<file path="config.mk">
export PLATFORM = asap7
export DESIGN_NAME = store_buffer
export DESIGN_NICKNAME = d
export VERILOG_FILES = /design/src/rtl/store_buffer.sv
export SDC_FILE = /design/constraint.sdc
export NUM_CORES = 1
export LEC_CHECK = 0
export ABC_AREA = 1
export BUFFER_PORTS_ARGS = -buffer_cell BUFx2_ASAP7_75t_R
export CAP_MARGIN = 30
export CORE_MARGIN = 1
export CORE_UTILIZATION = 40
export CORNER = TC
export CTS_BUF_LIST = BUFx4_ASAP7_75t_R BUFx8_ASAP7_75t_R BUFx16f_ASAP7_75t_R
export DETAILED_ROUTE_END_ITERATION = 10
export PLACE_DENSITY = 0.59
export SLEW_MARGIN = 20
export SYNTH_ARGS = -nofsm -noshare
export SYNTH_HDL_FRONTEND = slang
export SYNTH_SLANG_ARGS = --single-unit
</file>
<file path="constraint.sdc">
# times in ps, capacitances in fF
create_clock -name clk -period 510 [get_ports clk]
set_input_delay 25.5 -clock clk [delete_from_list [all_inputs] [get_ports clk]]
set_output_delay 25.5 -clock clk [all_outputs]
set_load 0.5 [all_outputs]
</file>
<file path="src/rtl/store_buffer.sv">
// Posted-write store buffer: in-order FIFO between core stores and data memory,
// with youngest-match store-to-load forwarding and fence/empty ordering support.
module store_buffer #(
    parameter int DEPTH = 4,
    parameter int AW    = 32,
    parameter int DW    = 32
) (
    input  logic            clk,
    input  logic            reset,
    input  logic            memwrite,
    input  logic [AW-1:0]   dataadr,
    input  logic [DW-1:0]   writedata,
    input  logic [DW/8-1:0] byteen,
    input  logic            memread,
    input  logic            fence,
    output logic            st_stall,
    output logic            ld_hit,
    output logic [DW-1:0]   ld_data,
    output logic            ld_stall,
    output logic            fence_stall,
    output logic            empty,
    output logic            mem_valid,
    output logic [AW-1:0]   mem_addr,
    output logic [DW-1:0]   mem_wdata,
    output logic [DW/8-1:0] mem_be,
    input  logic            mem_ready
);
    localparam int PW = $clog2(DEPTH);
    localparam int BW = DW / 8;

    logic [AW-1:0] addr_q [DEPTH];
    logic [AW-1:0] addr_d [DEPTH];
    logic [DW-1:0] data_q [DEPTH];
    logic [DW-1:0] data_d [DEPTH];
    logic [BW-1:0] be_q   [DEPTH];
    logic [BW-1:0] be_d   [DEPTH];
    logic [PW-1:0] head_q, head_d, tail_q, tail_d;
    logic [PW:0]   count_q, count_d;

    logic          push, pop;
    logic          fwd_found, fwd_full;
    logic [DW-1:0] fwd_data;
    logic [PW-1:0] idx;

    // Stall depends on the current count only; a same-cycle pop does not free a slot.
    assign st_stall    = memwrite && (count_q == (PW+1)'(DEPTH));
    assign push        = memwrite && !st_stall && !reset;
    assign mem_valid   = (count_q != '0);
    assign pop         = mem_valid && mem_ready;
    assign empty       = (count_q == '0);
    assign fence_stall = fence && (count_q != '0);
    assign mem_addr    = addr_q[head_q];
    assign mem_wdata   = data_q[head_q];
    assign mem_be      = be_q[head_q];

    always_comb begin
        addr_d  = addr_q;
        data_d  = data_q;
        be_d    = be_q;
        head_d  = head_q;
        tail_d  = tail_q;
        count_d = count_q;
        if (push) begin
            addr_d[tail_q] = dataadr & ~AW'(3);
            data_d[tail_q] = writedata;
            be_d[tail_q]   = byteen;
            tail_d         = tail_q + PW'(1);
        end
        if (pop) head_d = head_q + PW'(1);
        case ({push, pop})
            2'b10:   count_d = count_q + (PW+1)'(1);
            2'b01:   count_d = count_q - (PW+1)'(1);
            default: count_d = count_q;
        endcase
    end

    // Walk oldest to youngest so the last match seen is the youngest one.
    // Only pre-edge state is searched, so a same-cycle push is invisible.
    always_comb begin
        fwd_found = 1'b0;
        fwd_full  = 1'b0;
        fwd_data  = '0;
        idx       = head_q;
        for (int i = 0; i < DEPTH; i++) begin
            idx = head_q + PW'(i);
            if (i < int'(count_q) && addr_q[idx][AW-1:2] == dataadr[AW-1:2]) begin
                fwd_found = 1'b1;
                fwd_full  = &be_q[idx];
                fwd_data  = data_q[idx];
            end
        end
    end

    assign ld_hit   = memread && fwd_found && fwd_full;
    assign ld_stall = memread && fwd_found && !fwd_full;
    assign ld_data  = ld_hit ? fwd_data : '0;

    always_ff @(posedge clk) begin
        addr_q <= addr_d;
        data_q <= data_d;
        be_q   <= be_d;
        if (reset) begin
            head_q  <= '0;
            tail_q  <= '0;
            count_q <= '0;
        end else begin
            head_q  <= head_d;
            tail_q  <= tail_d;
            count_q <= count_d;
        end
    end
endmodule

</file>
### Word-level counts from Yosys, hierarchy flattened

Cells that the tools add are included.

* $add $sub $neg: 6
* multiply operators: 0
* div/mod/pow operators: 0
* $lt $le $gt $ge: 10
* eq/ne operators: 7
* shifts and indexed selects: 0
* mux-type cells: 57
* bitwise gates (word level): 5
* reductions and logical operators: 23

Operators with widths (number)
* two-way mux 32 bit: 22
* binary-select mux 32 bit (select 2 bit): 8
* bitwise mux 128 bit: 2
* equality test 30 bit: 4
* demux 32 bit (select 2 bit): 1
* two-way mux 4 bit: 9
* binary-select mux 4 bit (select 2 bit): 4
* bitwise mux 16 bit: 1
* AND reduction 4 bit: 4
* >= comparator 3 bit, second input constant: 5
* inverter 2 -> 3 bit: 5
* logical AND 1 bit: 13
* demux 4 bit (select 2 bit): 1
* two-way mux 1 bit: 8
* less-than comparator 1 x 3 -> 1 bit, first input constant: 2
* less-than comparator 2 x 3 -> 1 bit, first input constant: 2
* case mux 3 bit (2 select lines): 1
* adder 2 x 1 -> 2 bit, second input constant: 2
* adder 2 bit, second input constant: 2
* adder 3 x 1 -> 3 bit, second input constant: 1
* equality test 3 bit, second input constant: 1
* zero test 1 bit: 3
* zero test 3 bit: 1
* less-than comparator 3 x 1 -> 1 bit, second input constant: 1
* other kinds (5): 5

* bits in registers: 279
* bits in latches: 0
* memory bits (writable): 0
* ROM bits: 0
* input port bits: 74
* output and inout bits: 106
* memories kept: 0

### Depth between registers and ports, before layout

* word-level depth: 13
* mapped depth: 21
* mapped depth without buffers: 16

### Worst setup path after synthesis

OpenSTA, ideal clock, no wires.

* path kind: register -> output
* start: register head_q[0]
* end: output port ld_data[17]
* data arrival time: 423.1 ps
* required time: 484.5 ps
* slack: 61.4 ps
* cell stages (with the launch flop): 20
* cell sequence: DFFHQNx1 > BUFx6f > INVx3 > BUFx6f > BUFx3 > NAND2x1 > NAND2x1 > NAND2x1 > NAND2x1 > INVx1 > OA21x2 > NAND2x1 > NOR2x1 > NAND2x1 > NOR2x1 > NAND2x2 > BUFx2 > AOI211x1 > AOI21x1 > NOR2x2

* longest elaborated chain between the ends: 13
* elaborated cells on any way between the ends: 70

Ends and longest elaborated chain
* from (decl): line 37 `logic [PW-1:0] head_q, head_d, tail_q, tail_d;`
* from (signal assigned): line 103 `head_q <= '0;`
* from (signal assigned): line 107 `head_q <= head_d;`
* adder 2 x 1 -> 2 bit / inverter 2 -> 3 bit (equally long branches)
* inverter 2 -> 3 bit (not written as such) / binary-select mux 32 bit (select 2 bit) (equally long branches): line 86, 88, 89
* binary-select mux 32 bit (select 2 bit) / two-way mux 32 bit (equally long branches): line 86 `if (i < int'(count_q) && addr_q[idx][AW-1:2] == dataadr[AW-1:2]) begin`
* two-way mux 32 bit (not written as such): line 86
* two-way mux 32 bit (not written as such) / equality test 30 bit (equally long branches): line 86
* equality test 30 bit / logical AND 1 bit (equally long branches): line 86
* logical AND 1 bit / two-way mux 1 bit (equally long branches): line 86
* two-way mux 1 bit (3 in a row): line 86
* logical AND 1 bit (2 in a row): line 94 `assign ld_hit = memread && fwd_found && fwd_full;`
* two-way mux 32 bit (*): line 96 `assign ld_data = ld_hit ? fwd_data : '0;`
* to (decl): line 18 `output logic [DW-1:0] ld_data,`

Mark *: on every way between the ends. The rest lies on a longest branch, timed or not. The select of a mux whose other input is x is not followed.

### Worst setup path in the final report

* start: register head_q[0]
* end: output port ld_data[5]

Same word-level chain as after synthesis.

==> summary.md <==
| Metric | Value |
|---|---|
| Compound-cell area share of the yosys netlist | 30.0% |
| Slew Limit Headroom | 18.2% |
| Failing checks | negative setup slack |
| CP cell instances | BUFx6f, BUFx6f, BUFx6f, OR2x2, AOI21x1, OAI21x1, NAND2x1, NOR2x1, NAND2x1, NOR2x1, NAND2x1, NOR2x1, BUFx3, OAI21x1, BUFx6f, AOI21x1, OAI21x1, NOR2x2, BUFx2 |
| Synthesized area per cell | 0.106 sq um |
| Placer Congestion | 0.629 |
| ANT cells | 0 |
| Vias post-DR | 34606 |
| First-pass GRT wire length | 17.4 mm |
| Mapped Area | 415 sq um |
| Number of global-route vias before repair | 30718 |
| Num rows | 119 |
| Area leader, netlist | DFFHQNx1 |
| Die Span Y | 34.2 um |
| Crit path largest cell delay | 79 ps |
| Peak supply drop | 0.00464 V |
| # H-tree levels | 1 |
| Crit path top cell by count | BUFx6f |
| Port Buffers | 175 |
| Gr busiest metal | M2 |
| Total gr overflow | 0 |
| Pint | 3.15 mW |
| PwrDens | 11800 nW/um^2 |
| Sequential area share after synthesis | 19.0% |
| Tightest Pin Transition | 262 ps |
| Count leader, synth | NOR2x1 |
| XOR/XNOR Fraction of Synth Area | 0.660% |
| P_leak | 436 nW |
| Die ar. | 1170 sq um |
| Clock buffer depth | 3 |
| Skew-Pair Late Insertion Delay | 95 ps |
| Number of synthesized register bits | 271 |
| Post-Route Utilization | 47.7% |
| M3 Resource Use GR | 24.4% |
| Area grow syn2layout | 18.7% |
| Final hold violation count | 0 |
| Largest family of logic cells by synthesized area | simple AND/OR/NAND/NOR gates |
| Simple-Gate Fraction of Synth Area | 42.2% |
| Max frequency | 1.55 GHz |
| Clock sink count | 271 |
| Reg2Reg Depth | 9 |
| CP endpoint kind | output pin |
| Yosys warns | 1 |
| CP Launch Type | flip-flop |
| Post-layout nets | 4644 |
| Core area | 1030 sq um |
| Hold depth | 4 |
| WS Path Type | reg2out |
| M2 Track Usage GR | 28.6% |
| FFs w/ async S/R, synth | 0% |
| Synth cell count leaders | 781 x NOR2x1, 714 x NAND2x1, 497 x AO21x1 |
| Largest net degree at the start of global routing | 104 |
| Share of cells above drive strength 1 | 28.6% |
| Cell variety after synth | 34 |
| # DRC | 0 |
| Status | finished with violations |
| Filler cell count | 5763 |
| Total negative slack | -4392 ps |
| CTS Root Cell | BUFx8 |
| Post-synthesis adder-cell area fraction | 0% |
| CP arrival | 618 ps |
| Worst clock skew | 11.4 ps |
| DRT antenna net count | 0 |
| Worst path top cell family by delay | simple AND/OR/NAND/NOR gates |
| Max Cap Viol | 0 |
| Final Setup Violations | 34 |
| Synth Instances | 3917 |
| Inserted Clock Buffers | 19 |
| Logic pwr share | 68.7% |
| Min cycle time layout | 643 ps |
| Sw frac | 45.7% |
| Share of the clock period used by the worst path | 126% |
| CP Depth | 19 |
| Dpl hpwl | 8.92 mm |
| Starting density of the core | 40.2% |
| Finished Layout Cells | 4881 |
| M4 Usage GRT | 1.60% |
| CP max FO | 22 |
| Hold WC Path Type | in2reg |
| Max Slew Vio Count | 0 |
| GRT Total Usage | 11.6% |
| Fin worst setup slack | -133 ps |
| Synth Flop Type | DFFHQNx1 |
| DRT Wirelength | 11.6 mm |
| Wirelength per Cell | 2.38 um |
| Slowest CP cell | DFFHQNx3 |
| CTS tree | done |
| Req. time, crit path | 485 ps |
| Synth area leaders | DFFHQNx1 19%, NOR2x1 16%, NAND2x1 15% |
| Design Power | 5.80 mW |
| Part of the power in registers | 21.6% |
| I/O pin count | 180 |
| Die X | 34.2 um |
| Hold Slack | 6.50 ps |
| Drt pass-1 iters | 6 |
| Net switching power | 2.65 mW |
| Placed cell count | 4612 |
| RSZ-0062 raised after global routing | yes |
| Worst Path Buf+Inv | 6 |
| 1st-iter DRT viols | 460 |
| Clock-pin slew on the worst setup and hold paths | 19 ps |
| Share of Yosys cell area claimed by the top area cell type | 19.0% |
| Clk pwr share | 9.7% |
| Vias per cell | 7.09 |
==> worst register-to-register path, stage delays in order (launching register included) <==
cell and delay, ps:
DFFHQNx1 58, INVx1 36, AND3x1 30, INVx1 9, AND3x1 41, AND3x1 57
BUFx24 42, NOR2x1 99, AO21x1 28, BUFx2 20
==> state kept, by name, summed over array words and instances (netlist names) <==
register  cells
addr_q      120
be_q         16
count_q       3
data_q      128
head_q        2
tail_q        2
==> final timing paths <==
path         slack, ps          end         from
max reg2reg         79   data_q[34]   count_q[2]
min                  7   addr_q[77]  dataadr[13]
min reg2reg         74  data_q[109]  data_q[109]
max               -133   ld_data[5]    head_q[0]
==> power groups by stage <==
stage          Combinational [mW]  Clock, mW  Sequential (mW)
2_1_floorplan                2.96          0             1.23
3_3_place_gp                 3.85          0             1.27
3_5_place_dp                 3.87          0             1.27
4_1_cts                      3.97      0.570             1.25
5_1_grt                      4.16      0.589             1.27
6_report                     3.99      0.562             1.25
==> cell type report <==
cell class	count	area (sq um)	share of cell area [%]
Timing Repair inverter	1	0.117	0.0236
Multi-Input combinational cell	3123	303	61.5
Tie cell	2	0.0875	0.0177
Inverter	242	10.8	2.19
Timing Repair Buffer	910	83.1	16.9
Clock buffer	28	7.45	1.51
Clock inverter	6	0.496	0.101
Sequential cell	271	79.1	16.0
Tap cell	298	8.69	1.76
==> layer usage <==
layer / vias to the layer above / wire [um]
M2: 19008 / 4680
M6: 0 / 0
M1: 13896 / -
M3: 1562 / 5750
M4: 140 / 953
M7: - / 0
M5: 0 / 237
==> stage by stage <==
| stage | setup WS, ps | area, sq um |
|---|---|---|
| CTS | -131 | 491 |
| global route | -152 | 493 |
| detailed placement | -43.2 | 464 |
| finish | -133 | 493 |
| global placement | -40.2 | 464 |
| floorplan | 61.4 | 415 |
==> placed cells by master, fill, tap and decap left out, types with 25 or more instances in the layout <==
cell type and instances:
BUFx3 408, BUFx6f 75, NAND2x1 704, AND2x2 220, OR2x2 35, OA21x2 44, NOR2x2 33, INVx1 239
NOR3x1 25, AO21x1 497, OR3x1 38, NAND3x1 48, AOI21x1 357, DFFHQNx1 269, BUFx2 389, OAI21x1 268
NOR2x1 778
==> kinds of logic after synthesis <==
family / count (synthesis)
flops: 271
buf+inv: 522
simple gates: 1919
other cells: 1
compound gates: 1187
xor+xnor: 17
==> what timing repair did <==
action                                 4_1_cts  5_1_grt
cloned                                       4        0
pin swaps                                   14        6
hold buffers                               214        0
endpoints found under the hold margin      271        0
setup buffers                                7       10
gates resized for setup                     53       16
setup endpoints to repair                   48       58
No activity file was read; power rests on OpenSTA's default activity.
